### config.mk
export PLATFORM = ihp-sg13g2
export DESIGN_NAME = link_test_sequencer
export DESIGN_NICKNAME = d
export VERILOG_FILES = /design/src/rtl/link_test_sequencer.sv
export SDC_FILE = /design/constraint.sdc
export NUM_CORES = 1
export LEC_CHECK = 0
export BUFFER_PORTS_ARGS = -buffer_cell sg13g2_buf_1
export CAP_MARGIN = 0
export CORE_ASPECT_RATIO = 2
export CORE_MARGIN = 20
export CORE_UTILIZATION = 40
export CTS_CLUSTER_SIZE = 8
export DETAILED_ROUTE_END_ITERATION = 8
export HOLD_SLACK_MARGIN = 0.03
export PLACE_DENSITY = 0.64
export SLEW_MARGIN = 20
export SYNTH_ARGS = -nofsm -noshare
export SYNTH_HDL_FRONTEND = slang
export SYNTH_SLANG_ARGS = --single-unit
### constraint.sdc
create_clock -name clk -period 2.35 [get_ports clk]
set_input_delay 0.1175 -clock clk [delete_from_list [all_inputs] [get_ports clk]]
set_output_delay 0.1175 -clock clk [all_outputs]
set_load 0.005 [all_outputs]
### src/rtl/link_test_sequencer.sv
// Run-control FSM for the PRBS7 receive extractor: reset, lock wait,
// windowed error accumulation with retry, and pass/fail reporting.
module link_test_sequencer #(
    parameter int RST_CYCLES   = 4,
    parameter int LOCK_TIMEOUT = 65536,
    parameter int WINDOW       = 1048576,
    parameter int MAX_RETRY    = 3,
    parameter int ERR_W        = 7,
    parameter int ACC_W        = 32
) (
    input  logic             clk,
    input  logic             reset,
    input  logic             start,
    input  logic             abort,
    input  logic             bypass_cfg,
    input  logic             aligned_in,
    input  logic [ERR_W-1:0] err_in,
    output logic             ext_reset,
    output logic             bypass,
    output logic             busy,
    output logic             done,
    output logic             pass,
    output logic             timeout,
    output logic [3:0]       attempts,
    output logic [ACC_W-1:0] err_total
);

    localparam int CNT_MAX0 =
        (RST_CYCLES > LOCK_TIMEOUT) ? RST_CYCLES : LOCK_TIMEOUT;
    localparam int CNT_MAX =
        (CNT_MAX0 > WINDOW) ? CNT_MAX0 : WINDOW;
    localparam int CNT_W = (CNT_MAX > 1) ? $clog2(CNT_MAX) : 1;

    localparam logic [CNT_W-1:0] RST_LAST  = CNT_W'(RST_CYCLES - 1);
    localparam logic [CNT_W-1:0] LOCK_LAST = CNT_W'(LOCK_TIMEOUT - 1);
    localparam logic [CNT_W-1:0] WIN_LAST  = CNT_W'(WINDOW - 1);
    localparam logic [4:0]       ATT_LIMIT = 5'(MAX_RETRY + 1);

    typedef enum logic [2:0] {
        IDLE,
        RST,
        LOCK,
        MEAS,
        DONE
    } stateT;

    stateT            state, stateNext;
    logic [CNT_W-1:0] count, countNext;
    logic             extResetNext, bypassNext, busyNext;
    logic             doneNext, passNext, timeoutNext;
    logic [3:0]       attemptsNext;
    logic [ACC_W-1:0] errNext;
    logic             failNow;

    // Saturating accumulate of this cycle's error count.
    logic [ACC_W:0]   sum;
    logic [ACC_W-1:0] sumSat;

    assign sum = {1'b0, err_total}
               + {{(ACC_W + 1 - ERR_W){1'b0}}, err_in};
    assign sumSat = sum[ACC_W] ? '1 : sum[ACC_W-1:0];

    always_comb begin
        stateNext    = state;
        countNext    = count;
        extResetNext = ext_reset;
        bypassNext   = bypass;
        busyNext     = busy;
        doneNext     = 1'b0;
        passNext     = pass;
        timeoutNext  = timeout;
        attemptsNext = attempts;
        errNext      = err_total;
        failNow      = 1'b0;

        unique case (state)
            IDLE, DONE: begin
                if (start) begin
                    stateNext    = RST;
                    countNext    = '0;
                    extResetNext = 1'b1;
                    bypassNext   = bypass_cfg;
                    busyNext     = 1'b1;
                    passNext     = 1'b0;
                    timeoutNext  = 1'b0;
                    attemptsNext = 4'd1;
                    errNext      = '0;
                end
            end
            RST: begin
                if (count == RST_LAST) begin
                    stateNext    = LOCK;
                    countNext    = '0;
                    extResetNext = 1'b0;
                end else begin
                    countNext = count + 1'b1;
                end
            end
            LOCK: begin
                if (aligned_in) begin
                    stateNext = MEAS;
                    countNext = '0;
                    errNext   = '0;
                end else if (count == LOCK_LAST) begin
                    failNow = 1'b1;
                end else begin
                    countNext = count + 1'b1;
                end
            end
            MEAS: begin
                if (!aligned_in) begin
                    failNow = 1'b1;
                end else begin
                    errNext = sumSat;
                    if (count == WIN_LAST) begin
                        stateNext = DONE;
                        doneNext  = 1'b1;
                        busyNext  = 1'b0;
                        passNext  = (sumSat == '0);
                    end else begin
                        countNext = count + 1'b1;
                    end
                end
            end
            default: ;
        endcase

        if (failNow) begin
            if ({1'b0, attempts} < ATT_LIMIT) begin
                stateNext    = RST;
                countNext    = '0;
                extResetNext = 1'b1;
                attemptsNext = attempts + 4'd1;
            end else begin
                stateNext   = DONE;
                doneNext    = 1'b1;
                busyNext    = 1'b0;
                passNext    = 1'b0;
                timeoutNext = 1'b1;
            end
        end

        // Abort beats everything, including a same-cycle start.
        if (abort) begin
            stateNext    = IDLE;
            countNext    = count;
            extResetNext = 1'b1;
            bypassNext   = bypass;
            busyNext     = 1'b0;
            doneNext     = 1'b0;
            passNext     = pass;
            timeoutNext  = timeout;
            attemptsNext = attempts;
            errNext      = err_total;
        end
    end

    always_ff @(posedge clk) begin
        if (reset) begin
            state     <= IDLE;
            count     <= '0;
            ext_reset <= 1'b1;
            bypass    <= 1'b0;
            busy      <= 1'b0;
            done      <= 1'b0;
            pass      <= 1'b0;
            timeout   <= 1'b0;
            attempts  <= '0;
            err_total <= '0;
        end else begin
            state     <= stateNext;
            count     <= countNext;
            ext_reset <= extResetNext;
            bypass    <= bypassNext;
            busy      <= busyNext;
            done      <= doneNext;
            pass      <= passNext;
            timeout   <= timeoutNext;
            attempts  <= attemptsNext;
            err_total <= errNext;
        end
    end

endmodule

### ihp-sg13g2_excerpts/config.mk
# Some lines of ihp-sg13g2/config.mk
# The design's config.mk overrides what is set with ?=.
export DONT_USE_CELLS += \
sg13g2_lgcp_1 \
sg13g2_sighold \
sg13g2_slgcp_1 \
sg13g2_dfrbp_2
export IO_PLACER_V ?= Metal2
export IO_PLACER_H ?= Metal3
export MIN_ROUTING_LAYER    ?= Metal2
export MAX_ROUTING_LAYER    ?= Metal5
### ihp-sg13g2_excerpts/tech.lef
# Some lines of ihp-sg13g2/lef/sg13g2_tech.lef
LAYER Metal2
  TYPE ROUTING ;
  DIRECTION VERTICAL ;
  PITCH 0.48 ;
  WIDTH 0.20 ;
END Metal2
LAYER Metal3
  TYPE ROUTING ;
  DIRECTION HORIZONTAL ;
  PITCH 0.42 ;
  WIDTH 0.20 ;
END Metal3
LAYER Metal4
  TYPE ROUTING ;
  DIRECTION VERTICAL ;
  PITCH 0.48 ;
  WIDTH 0.20 ;
END Metal4
LAYER Metal5
  TYPE ROUTING ;
  DIRECTION HORIZONTAL ;
  PITCH 0.42 ;
  WIDTH 0.20 ;
END Metal5
# Some lines of ihp-sg13g2/lef/sg13g2_stdcell.lef
SITE CoreSite
  CLASS CORE ;
  SIZE 0.48 BY 3.78 ;
END CoreSite
### ihp-sg13g2_excerpts/setRC.tcl
# Some lines of ihp-sg13g2/setRC.tcl
# Resistance in kohm and capacitance in pF, per um of wire. Final timing uses extracted values instead.
set_layer_rc -layer Metal2 -resistance 2.53519E-03 -capacitance 1.69121E-04
set_layer_rc -layer Metal3 -resistance 1.54329E-03 -capacitance 1.82832E-04
set_layer_rc -layer Metal4 -resistance 6.31424E-04 -capacitance 1.66454E-04
set_layer_rc -layer Metal5 -resistance 6.84051E-04 -capacitance 8.57431E-05
set_wire_rc -signal -resistance 2.07259E-03 -capacitance 1.73072E-04
set_wire_rc -clock -resistance 2.48603E-03 -capacitance 1.44812E-04
### ihp-sg13g2_excerpts/cells.lib
/* Excerpt of the cell library that the flow read, with its values unchanged. It holds, for a
   selection of cell families, the type with the most instances after synthesis (run 1). It also
   covers part of the worst setup path after synthesis (run 1). Some of that path's arcs have their
   delay table, with only the index points near the path's slews and loads. Other cells, attributes
   and tables are omitted. */
/* ihp-sg13g2/lib/sg13g2_stdcell_typ_1p20V_25C.lib */
library (sg13g2_stdcell_typ_1p20V_25C) {
  delay_model : table_lookup;
  capacitive_load_unit (1,pf);
  leakage_power_unit : "1pW";
  time_unit : "1ns";
  voltage_unit : "1V";
  input_threshold_pct_fall : 50;
  input_threshold_pct_rise : 50;
  nom_temperature : 25;
  nom_voltage : 1.2;
  output_threshold_pct_fall : 50;
  output_threshold_pct_rise : 50;
  slew_lower_threshold_pct_fall : 20;
  slew_lower_threshold_pct_rise : 20;
  slew_upper_threshold_pct_fall : 80;
  slew_upper_threshold_pct_rise : 80;
  operating_conditions (sg13g2_stdcell_typ_1p20V_25C) {
    process : 1;
    temperature : 25;
    voltage : 1.2;
  }
  lu_table_template (TIMING_DELAY_7x7ds1) {
    variable_1 : input_net_transition;
    variable_2 : total_output_net_capacitance;
  }
  cell (sg13g2_a21oi_1) {
    area : 9.072;
    cell_leakage_power : 114.477;
    pin (Y) {
      direction : "output";
      function : "!((A1*A2)+B1)";
    }
    pin (A1) {
      direction : "input";
      capacitance : 0.00301392;
      rise_capacitance : 0.00298592;
      fall_capacitance : 0.00304192;
    }
    pin (A2) {
      direction : "input";
      capacitance : 0.00304949;
      rise_capacitance : 0.00309582;
      fall_capacitance : 0.00300316;
    }
    pin (B1) {
      direction : "input";
      capacitance : 0.00287829;
      rise_capacitance : 0.0029488;
      fall_capacitance : 0.00280779;
    }
  }
  cell (sg13g2_and4_1) {
    area : 14.5152;
    pin (X) {
      direction : "output";
      function : "(A*B*C*D)";
      timing () {
        related_pin : "D";
        timing_sense : positive_unate;
        timing_type : combinational;
        cell_rise (TIMING_DELAY_7x7ds1) {
          index_1 ("0.0186, 0.0966, 0.174, 0.3294");
          index_2 ("0.001, 0.0234");
          values ( \
            "0.139669, 0.222515", \
            "0.167619, 0.250848", \
            "0.188147, 0.272422", \
            "0.219707, 0.306693" \
          );
        }
      }
    }
    pin (A) {
      direction : "input";
      capacitance : 0.00236977;
      rise_capacitance : 0.0023564;
      fall_capacitance : 0.00238314;
    }
    pin (B) {
      direction : "input";
      capacitance : 0.00249579;
      rise_capacitance : 0.00253026;
      fall_capacitance : 0.00246131;
    }
    pin (C) {
      direction : "input";
      capacitance : 0.00249119;
      rise_capacitance : 0.00253497;
      fall_capacitance : 0.00244741;
    }
    pin (D) {
      direction : "input";
      capacitance : 0.00249915;
      rise_capacitance : 0.00255237;
      fall_capacitance : 0.00244592;
    }
  }
  cell (sg13g2_buf_8) {
    area : 23.5872;
    pin (X) {
      direction : "output";
      function : "A";
      timing () {
        related_pin : "A";
        timing_sense : positive_unate;
        timing_type : combinational;
        cell_rise (TIMING_DELAY_7x7ds1) {
          index_1 ("0.0186, 0.0966");
          index_2 ("0.001, 0.1872, 0.312");
          values ( \
            "0.0558704, 0.128711, 0.172578", \
            "0.0936785, 0.167695, 0.211413" \
          );
        }
      }
    }
    pin (A) {
      direction : "input";
      capacitance : 0.00856578;
      rise_capacitance : 0.00870885;
      fall_capacitance : 0.00842272;
    }
  }
  cell (sg13g2_dfrbpq_1) {
    area : 48.9888;
    pin (Q) {
      direction : "output";
      function : "IQ";
      timing () {
        related_pin : "CLK";
        timing_sense : non_unate;
        timing_type : rising_edge;
        cell_rise (TIMING_DELAY_7x7ds1) {
          index_1 ("0.0186, 0.0966");
          index_2 ("0.001, 0.0234");
          values ( \
            "0.156312, 0.221556", \
            "0.193883, 0.259702" \
          );
        }
      }
    }
    pin (CLK) {
      direction : "input";
      capacitance : 0.00276968;
      rise_capacitance : 0.00296935;
      fall_capacitance : 0.00253673;
    }
    pin (D) {
      direction : "input";
      capacitance : 0.00141962;
      rise_capacitance : 0.00140953;
      fall_capacitance : 0.00142972;
    }
    pin (RESET_B) {
      direction : "input";
      capacitance : 0.00508666;
      rise_capacitance : 0.00509659;
      fall_capacitance : 0.00507838;
    }
    ff (IQ,IQN) {
      clear : "RESET_B'";
      clocked_on : "CLK";
      next_state : "D";
    }
  }
  cell (sg13g2_nand4_1) {
    area : 10.8864;
    pin (Y) {
      direction : "output";
      function : "!(A*B*C*D)";
      timing () {
        related_pin : "A";
        timing_sense : negative_unate;
        timing_type : combinational;
        cell_fall (TIMING_DELAY_7x7ds1) {
          index_1 ("0.0186, 0.0966");
          index_2 ("0.001, 0.0234");
          values ( \
            "0.0571422, 0.23621", \
            "0.0832838, 0.269501" \
          );
        }
      }
    }
    pin (A) {
      direction : "input";
      capacitance : 0.00287103;
      rise_capacitance : 0.00290247;
      fall_capacitance : 0.00283958;
    }
    pin (B) {
      direction : "input";
      capacitance : 0.00301034;
      rise_capacitance : 0.00310698;
      fall_capacitance : 0.00291369;
    }
    pin (C) {
      direction : "input";
      capacitance : 0.00302907;
      rise_capacitance : 0.00313842;
      fall_capacitance : 0.00291972;
    }
    pin (D) {
      direction : "input";
      capacitance : 0.00299934;
      rise_capacitance : 0.00312127;
      fall_capacitance : 0.00287742;
    }
  }
  cell (sg13g2_nor2_1) {
    area : 7.2576;
    cell_leakage_power : 82.9235;
    pin (Y) {
      direction : "output";
      function : "!(A+B)";
    }
    pin (A) {
      direction : "input";
      capacitance : 0.00304068;
      rise_capacitance : 0.00301218;
      fall_capacitance : 0.00306918;
    }
    pin (B) {
      direction : "input";
      capacitance : 0.00291906;
      rise_capacitance : 0.00299277;
      fall_capacitance : 0.00284534;
    }
  }
  cell (sg13g2_nor4_2) {
    area : 21.7728;
    pin (Y) {
      direction : "output";
      function : "!(A+B+C+D)";
      timing () {
        related_pin : "B";
        timing_sense : negative_unate;
        timing_type : combinational;
        cell_rise (TIMING_DELAY_7x7ds1) {
          index_1 ("0.0186, 0.0966");
          index_2 ("0.001, 0.0468");
          values ( \
            "0.106402, 0.381209", \
            "0.131772, 0.407908" \
          );
        }
      }
    }
    pin (A) {
      direction : "input";
      capacitance : 0.00575888;
      rise_capacitance : 0.00569235;
      fall_capacitance : 0.0058254;
    }
    pin (B) {
      direction : "input";
      capacitance : 0.00571716;
      rise_capacitance : 0.00569981;
      fall_capacitance : 0.0057345;
    }
    pin (C) {
      direction : "input";
      capacitance : 0.00567206;
      rise_capacitance : 0.00570015;
      fall_capacitance : 0.00564397;
    }
    pin (D) {
      direction : "input";
      capacitance : 0.00553397;
      rise_capacitance : 0.00571868;
      fall_capacitance : 0.00534926;
    }
  }
  cell (sg13g2_o21ai_1) {
    area : 9.072;
    cell_leakage_power : 126.64;
    pin (Y) {
      direction : "output";
      function : "!((A1+A2)*B1)";
      timing () {
        related_pin : "A2";
        timing_sense : negative_unate;
        timing_type : combinational;
        cell_rise (TIMING_DELAY_7x7ds1) {
          index_1 ("0.0186, 0.0966");
          index_2 ("0.001, 0.0234, 0.039");
          values ( \
            "0.0584838, 0.216364, 0.323736", \
            "0.0878974, 0.251992, 0.359716" \
          );
        }
      }
    }
    pin (A1) {
      direction : "input";
      capacitance : 0.00337155;
      rise_capacitance : 0.00346418;
      fall_capacitance : 0.00327892;
    }
    pin (A2) {
      direction : "input";
      capacitance : 0.0033406;
      rise_capacitance : 0.00352754;
      fall_capacitance : 0.00315366;
    }
    pin (B1) {
      direction : "input";
      capacitance : 0.00320963;
      rise_capacitance : 0.00329962;
      fall_capacitance : 0.00311964;
    }
  }
  cell (sg13g2_or4_1) {
    area : 14.5152;
    pin (X) {
      direction : "output";
      function : "(A+B+C+D)";
      timing () {
        related_pin : "D";
        timing_sense : positive_unate;
        timing_type : combinational;
        cell_fall (TIMING_DELAY_7x7ds1) {
          index_1 ("0.0186, 0.0966");
          index_2 ("0.001, 0.0234, 0.039");
          values ( \
            "0.140717, 0.227439, 0.269335", \
            "0.166576, 0.253652, 0.295168" \
          );
        }
      }
    }
    pin (A) {
      direction : "input";
      capacitance : 0.00258785;
      rise_capacitance : 0.00260102;
      fall_capacitance : 0.00257468;
    }
    pin (B) {
      direction : "input";
      capacitance : 0.00249715;
      rise_capacitance : 0.00253225;
      fall_capacitance : 0.00246206;
    }
    pin (C) {
      direction : "input";
      capacitance : 0.00246439;
      rise_capacitance : 0.00251537;
      fall_capacitance : 0.00241342;
    }
    pin (D) {
      direction : "input";
      capacitance : 0.00238229;
      rise_capacitance : 0.00248657;
      fall_capacitance : 0.00227801;
    }
  }
}
==> Cells and area after synthesis (run 1), for the excerpt's cell types <==
{ "synth_cells_by_type": {"columns": ["cell_type", "count", "total_area_um2"], "rows": [
  ["a21oi_1", 101, 916.3],
  ["o21ai_1", 81, 734.8],
  ["nor2_1", 70, 508.0],
  ["dfrbpq_1", 65, 3184.3],
  ["nand4_1", 18, 196.0],
  ["buf_8", 7, 165.1],
  ["and4_1", 3, 43.5],
  ["or4_1", 3, 43.5],
  ["nor4_2", 1, 21.8],
  ["other types (32)", 352, 3390.6],
  ["all cells", 701, 9203.9]
]} }

==> Cell delays on the worst setup path before layout (run 1) <==
OpenSTA, ideal clock, no wires.
{ "synth_launch": {"kind": "register to register", "launch_clock_arrival_ns": 0.0000} }
{ "synth_path_arcs": {"columns": ["cell_type", "pins", "edges", "in_slew_ns", "load_cap_pF", "cell_delay_ns"], "rows": [
  ["dfrbpq_1", "CLK->Q", "rise->rise", 0.0000, 0.0173, 0.1948],
  ["buf_16", "A->X", "rise->rise", 0.0798, 0.0231, 0.0900],
  ["nand4_1", "A->Y", "rise->fall", 0.0226, 0.0036, 0.0789],
  ["buf_4", "A->X", "fall->fall", 0.0807, 0.0210, 0.1062],
  ["nor4_2", "B->Y", "fall->rise", 0.0328, 0.0122, 0.1782],
  ["and4_1", "D->X", "rise->rise", 0.1669, 0.0087, 0.2152],
  ["buf_8", "A->X", "rise->rise", 0.0616, 0.0211, 0.0847],
  ["nand4_1", "C->Y", "rise->fall", 0.0260, 0.0118, 0.1678],
  ["nor2b_2", "A->Y", "fall->rise", 0.1666, 0.0167, 0.1196],
  ["nor2b_2", "B_N->Y", "rise->rise", 0.1070, 0.0031, 0.1262],
  ["nand4_1", "D->Y", "rise->fall", 0.0354, 0.0023, 0.0987],
  ["or4_1", "D->X", "fall->fall", 0.0739, 0.0032, 0.1674],
  ["o21ai_1", "A2->Y", "fall->rise", 0.0426, 0.0014, 0.0705]
]} }
{ "synth_capture": {"t_arrival_ns": 1.6983, "t_required_ns": 2.2228, "setup_slack_ns": 0.5246} }

==> reports/summary.txt, run 1 <==
violated checks -> max-fanout violations
LEAKAGE -> 795 nW
Overall Global Routing Usage -> 0.0784
fraction of synthesized cell area in xor and xnor cells -> 0.0252
die outline area -> 0.0375 mm2
pin count of the biggest net entering global routing -> 17
slowest CP cell -> o21ai_1
clock skew after layout -> 5.27 ps
time the worst path needs with I/O delays and setup -> 2160 ps
Port Buf Inserts -> 54
detailed placer's ending HPWL -> 16900 um
Critical Path Source Type -> flop
clock sink total -> 65
post-detailed-route via-to-cell ratio -> 6.48
worst min-delay path class -> primary input to flop
number of instances in the synthesized netlist -> 701
number of vias in the routed layout -> 5402
final standard cell area without fillers -> 0.0106 mm2
TritonCTS clock tree -> built
Synth Warn # -> 1
predominant post-synthesis flop cell -> dfrbpq_1
Setup Slack @ Placement -> 183 ps
number of fill cells -> 1418
vias in the first global route -> 4890
dominant combinational cell family by area after synthesis -> simple AND/OR/NAND/NOR gates
final standard cell count with taps included and fillers excluded -> 834
Slowest Stage Delay on Critical Path -> 250 ps
leading cell type in the layout, fill and taps excluded -> buf_1
post-CTS setup repair buffer count -> 0
Top delay family on crit path -> simple AND/OR/NAND/NOR gates
Slew Limit Fails -> 0
Post-Synthesis Mean Instance Area -> 13.1 um2
share of the yosys chip area belonging to registers -> 0.346
crit-path most repeated cell -> o21ai_1
Cell Area, Synth -> 0.00920 mm2
net total in the final layout -> 834
top achievable clock speed -> 464 MHz
Bufs and invs on worst path -> 1
total wire length after detailed routing -> 21300 um
Well-Tap Cells -> 0
kind of capture point of the worst setup path -> flop
final critical-path setup slack -> 193 ps
iteration-0 DRC count of the detailed router -> 393
Tightest Pin Transition -> 361 ps
number of inserted diodes -> 0
Sequential cell area -> 0.00318 mm2
initial core utilization -> 0.406
worst vdd rail ir drop -> 3270 uV
Compound-Gate Fraction of Synth Area -> 0.228
required time of the worst setup path -> 2520 ps
final-report hold violation count -> 0
worst path arrival time -> 2320 ps
headroom to the max-slew limit -> 0.856
grt total ovfl -> 0
pins over their fanout limit -> 1
Distinct cells, synth -> 41
total DRC errors in the routed layout -> 0
cell count after placement -> 800
RD Place Congestion -> 0.506
commonest non-fill, non-tap cells in the layout -> buf_1 (108), a21oi_1 (101), o21ai_1 (81)
die width -> 147 um
CTS clock-pin slew for the worst setup and hold paths -> 30 ps
accumulated negative setup slack -> 0 ps
total of endpoints with negative setup slack in the final report -> 0
synthesis-stage register bit count -> 65
post-place instance area -> 0.00970 mm2
hold_ws -> 163 ps
post-synthesis mux area share -> 0.0124
Detail Route Antenna Nets -> 0
RSZ-0062 raised after global routing -> no
number of antenna violations at the first check in global routing -> 0
number of levels in the clock H-tree -> 4
total area of multi-input combinational cells -> 0.00512 mm2
critical-path maximum fanout -> 8
share of final-layout standard cells stronger than drive strength 1 -> 0.0432
wire per inst -> 25.5 um
count of standard-cell rows -> 56
Core Region -> 0.0227 mm2
number of clock buffers inserted by TritonCTS -> 17
count of boundary I/O pins -> 55
root buffer cell -> buf_8
outcome -> finished with violations
post-route fraction of the period consumed by the critical path -> 0.918
insertion delay to the later sink of the worst-skew pair -> 290 ps
Area growth, synth to finish -> 14.8%
power density over the cells -> 296 mW/mm2
sequence of cells on the critical path -> and2_1, a221oi_1, o21ai_1, nand3_1, a21o_1, nor3_2, and2_2, buf_1, o21ai_1, a21oi_1
# Max-Cap Violations -> 0
simple-gate portion of the synthesized area -> 0.290
overall die height -> 255 um
global-route wire length before repair -> 33300 um
number of buffers between clock root and the deepest sink -> 2
kind of critical path -> flop to flop
total iterations of the first detailed-routing run -> 4
final cells by class:
type | count | share of cell area
Timing Repair Buffer | 115 | 0.0816
Clock inverter | 15 | 0.00773
Sequential cell | 65 | 0.301
Multi-Input combinational cell | 539 | 0.484
Inverter | 18 | 0.00928
Clock buffer | 17 | 0.0709
Tie cell | 65 | 0.0447
cells by family (layout without fill, tap and decap cells):
family / count (synthesis) / after routing
xor+xnor: 16 / 16
other cells: 1 / 65
flops: 65 / 65
simple gates: 299 / 299
buf+inv: 96 / 165
compound gates: 218 / 218
mux: 6 / 6
per-stage QoR:
| stage | utilization | power, W |
|---|---|---|
| 2_1_floorplan | - | 0.00162 |
| 3_3_place_gp | 0.428 | 0.00165 |
| 4_1_cts | 0.466 | 0.00314 |
| 5_1_grt | 0.466 | 0.00321 |
| 6_report | 0.466 | 0.00312 |
| 3_5_place_dp | 0.428 | 0.00166 |
power by group:
part | internal, W | total, W | switching, W
registers | 0.00150 | 0.00151 | 0.00000244
logic | 0.0000447 | 0.000142 | 0.0000976
clock network | 0.00104 | 0.00148 | 0.000439
total | 0.00258 | 0.00312 | 0.000539
worst paths after layout:
check / slack (ps) / endpoint / from / cells past startpoint
worst min-delay path: 160 / err_total[0] / err_in[0] / 4
worst max register to register: 190 / err_total[20] / err_total[0] / 10
worst max-delay path: 190 / err_total[20] / err_total[0] / 10
worst min register to register: 300 / busy / busy / 2
flip-flops by register name (all words and copies together) (netlist names):
register	count
busy	1
count	20
attempts	4
pass	1
err_total	32
state	3
ext_reset	1
bypass	1
done	1
timeout	1
cells in the mapped netlist, drive strengths merged (11+ instances only):
master,n,area (um2)
nor3,27,252
buf,77,786
nand3b,11,140
nand2,58,425
a21oi,103,945
nand4,18,196
o21ai,81,735
a22oi,14,152
nor2,71,519
and2,18,163
nand2b,28,254
a21o,12,152
inv,18,98.0
dfrbpq,65,3180
nand3,24,218
nor4,13,152
tightest hold or removal path, stage by stage:
cell and delay (ps):
buf_1 100, o21ai_1 90, nand2_1 50, a21oi_1 60
timing repair:
action                     4_1_cts  5_1_grt
setup endpoints to repair        0        7
hold buffers                     2        0
hold endpoints to repair         2        0
gates resized for setup          0        1
per-layer routing:
| metal | GRT usage | vias up | wire length (um) | part of all wire |
|---|---|---|---|---|
| Metal1 | - | 2679 | - | - |
| Metal3 | 0.0910 | 305 | 7200 | 0.34 |
| Metal5 | 0 | - | 0 | 0 |
| Metal4 | 0.00379 | 0 | 1860 | 0.088 |
| Metal2 | 0.237 | 2418 | 12200 | 0.57 |
No activity file was read; power rests on OpenSTA's default activity.
==> inputs of run 2 (changes only) <==
- REMOVE_ABC_BUFFERS: default -> 1
==> reports/summary.txt, run 2 (synthesized netlist as in run 1, its figures left out) <==
Largest register FFs -> 32
cell count after placement -> 800
# Max-Cap Violations -> 0
number of fill cells -> 1432
clock skew after layout -> 8.66 ps
worst reg-to-reg setup slack -> 220 ps
count of boundary I/O pins -> 55
detailed placer's ending HPWL -> 17700 um
insertion delay to the later sink of the worst-skew pair -> 290 ps
root buffer cell -> buf_8
Core Region -> 0.0227 mm2
RD Place Congestion -> 0.535
TritonCTS clock tree -> built
iteration-0 DRC count of the detailed router -> 462
final-report hold violation count -> 0
Sw Ratio -> 0.175
Slew Limit Fails -> 0
number of antenna violations at the first check in global routing -> 0
total of endpoints with negative setup slack in the final report -> 0
reported net switching power -> 0.000548 W
Critical Path Source Type -> flop
worst setup path startpoint -> count[1]
hold_ws -> 87.6 ps
outcome -> finished with violations
share of final-layout standard cells stronger than drive strength 1 -> 0.0395
LEAKAGE -> 790 nW
Well-Tap Cells -> 0
headroom to the max-slew limit -> 0.792
total iterations of the first detailed-routing run -> 5
Area growth, synth to finish -> 14.7%
pin count of the biggest net entering global routing -> 17
relative contribution of the clock network to total power -> 0.473
Seq pwr share -> 0.481
Hold Path End -> err_total[11]
final standard cell count with taps included and fillers excluded -> 835
clock sink total -> 65
overall die height -> 255 um
grt total ovfl -> 0
count of standard-cell rows -> 56
global-route wire length before repair -> 34600 um
required time of the worst setup path -> 2510 ps
wire per inst -> 26.8 um
accumulated negative setup slack -> 0 ps
combinational power share -> 0.046
number of levels in the clock H-tree -> 4
Tightest Pin Transition -> 521 ps
capture instance of the worst register-to-register path -> count[7]
post-route fraction of the period consumed by the critical path -> 0.908
worst min-delay path class -> primary input to flop
kind of critical path -> flop to flop
pins over their fanout limit -> 1
registers with the most flip-flops -> err_total (32), count (20), attempts (4)
Overall Global Routing Usage -> 0.0827
die outline area -> 0.0375 mm2
net total in the final layout -> 835
worst hold path cell count -> 2
die width -> 147 um
initial core utilization -> 0.406
commonest non-fill, non-tap cells in the layout -> buf_1 (112), a21oi_1 (101), o21ai_1 (81)
violated checks -> max-fanout violations
post-detailed-route via-to-cell ratio -> 6.54
critical hold path startpoint -> reset
number of buffers between clock root and the deepest sink -> 2
number of inserted diodes -> 0
leading cell type in the layout, fill and taps excluded -> buf_1
power density over the cells -> 296 mW/mm2
top achievable clock speed -> 468 MHz
largest reg by FF count -> err_total
depth of the worst register-to-register path -> 10
vias in the first global route -> 5019
reg2reg start -> count[1]
Port Buf Inserts -> 54
Detail Route Antenna Nets -> 0
CTS clock-pin slew for the worst setup and hold paths -> 30 ps
RSZ-0062 raised after global routing -> no
total DRC errors in the routed layout -> 0
worst vdd rail ir drop -> 3040 uV
kind of capture point of the worst setup path -> flop
internal power of the cells -> 0.00258 W
number of vias in the routed layout -> 5465
time the worst path needs with I/O delays and setup -> 2130 ps
worst path arrival time -> 2300 ps
total wire length after detailed routing -> 22400 um
number of clock buffers inserted by TritonCTS -> 17
critical-path maximum fanout -> 7
[run 2: cell types whose count changed in the layout (fill, tap and decap cells not counted), sizes merged]
cell / delta
buf: +2
dlygate4sd3: -1
[run 2: critical path, cell delays in order, from the launching register on]
cell      delay, ps
dfrbpq_1        260
nand4_1         190
nor4_2          260
and4_1          320
nand4_1         240
nor2b_2         170
nor2_2          120
buf_1           160
a21oi_1         110
nand2b_1         80
a21oi_1          80
[run 2: layout make-up]
type                    count  area (um2)  share of cell area
repair buffers            116         862              0.0816
multi-input cells         539        5110               0.484
inverters                  18        98.0             0.00928
flip-flops and latches     65        3180               0.301
clock buffers              17         749              0.0710
clock inverters            15        81.6             0.00773
tie cells                  65         472              0.0447
[run 2: how the worst max path moves through the flow]
stage / to / slack [ps] / cells after the start
floorplan: err_total[30] / 310 / 7
detailed placement: pass / 210 / 10
global route: count[10] / 30 / 10
finish: count[7] / 220 / 10
CTS: pass / 200 / 9
global placement: count[1] / 280 / 10
[run 2: per-stage QoR]
stage	worst slack, ps	instance area, um2	util	total power [W]
2_1_floorplan	313	8870	-	0.00160
3_3_place_gp	276	9690	0.428	0.00166
3_5_place_dp	207	9690	0.428	0.00166
4_1_cts	198	10500	0.465	0.00315
5_1_grt	26.8	10600	0.466	0.00322
6_report	216	10600	0.466	0.00313
[run 2: routing by layer]
| layer | up-vias | global-route usage | wire length [um] |
|---|---|---|---|
| Metal3 | 277 | 0.102 | 8130 |
| Metal1 | 2678 | - | - |
| Metal5 | - | 0 | 0 |
| Metal2 | 2508 | 0.244 | 12400 |
| Metal4 | 2 | 0.00183 | 1850 |
[run 2: what timing repair did]
| item | in CTS | in global routing |
|---|---|---|
| hold endpoints to repair | 1 | 0 |
| hold buffers | 1 | 0 |
| gates resized for setup | 0 | 0 |
| setup buffers | 0 | 2 |
| setup endpoints to repair | 0 | 10 |
[run 2: power groups by stage]
| stage | Combinational (W) | Sequential [W] | Clock (W) |
|---|---|---|---|
| final | 0.000144 | 0.00151 | 0.00148 |
| after global routing | 0.000160 | 0.00151 | 0.00155 |
| after CTS | 0.000141 | 0.00151 | 0.00151 |
| after detailed placement | 0.000139 | 0.00152 | 0 |
| after global placement | 0.000138 | 0.00152 | 0 |
| after floorplan | 0.0000767 | 0.00152 | 0 |
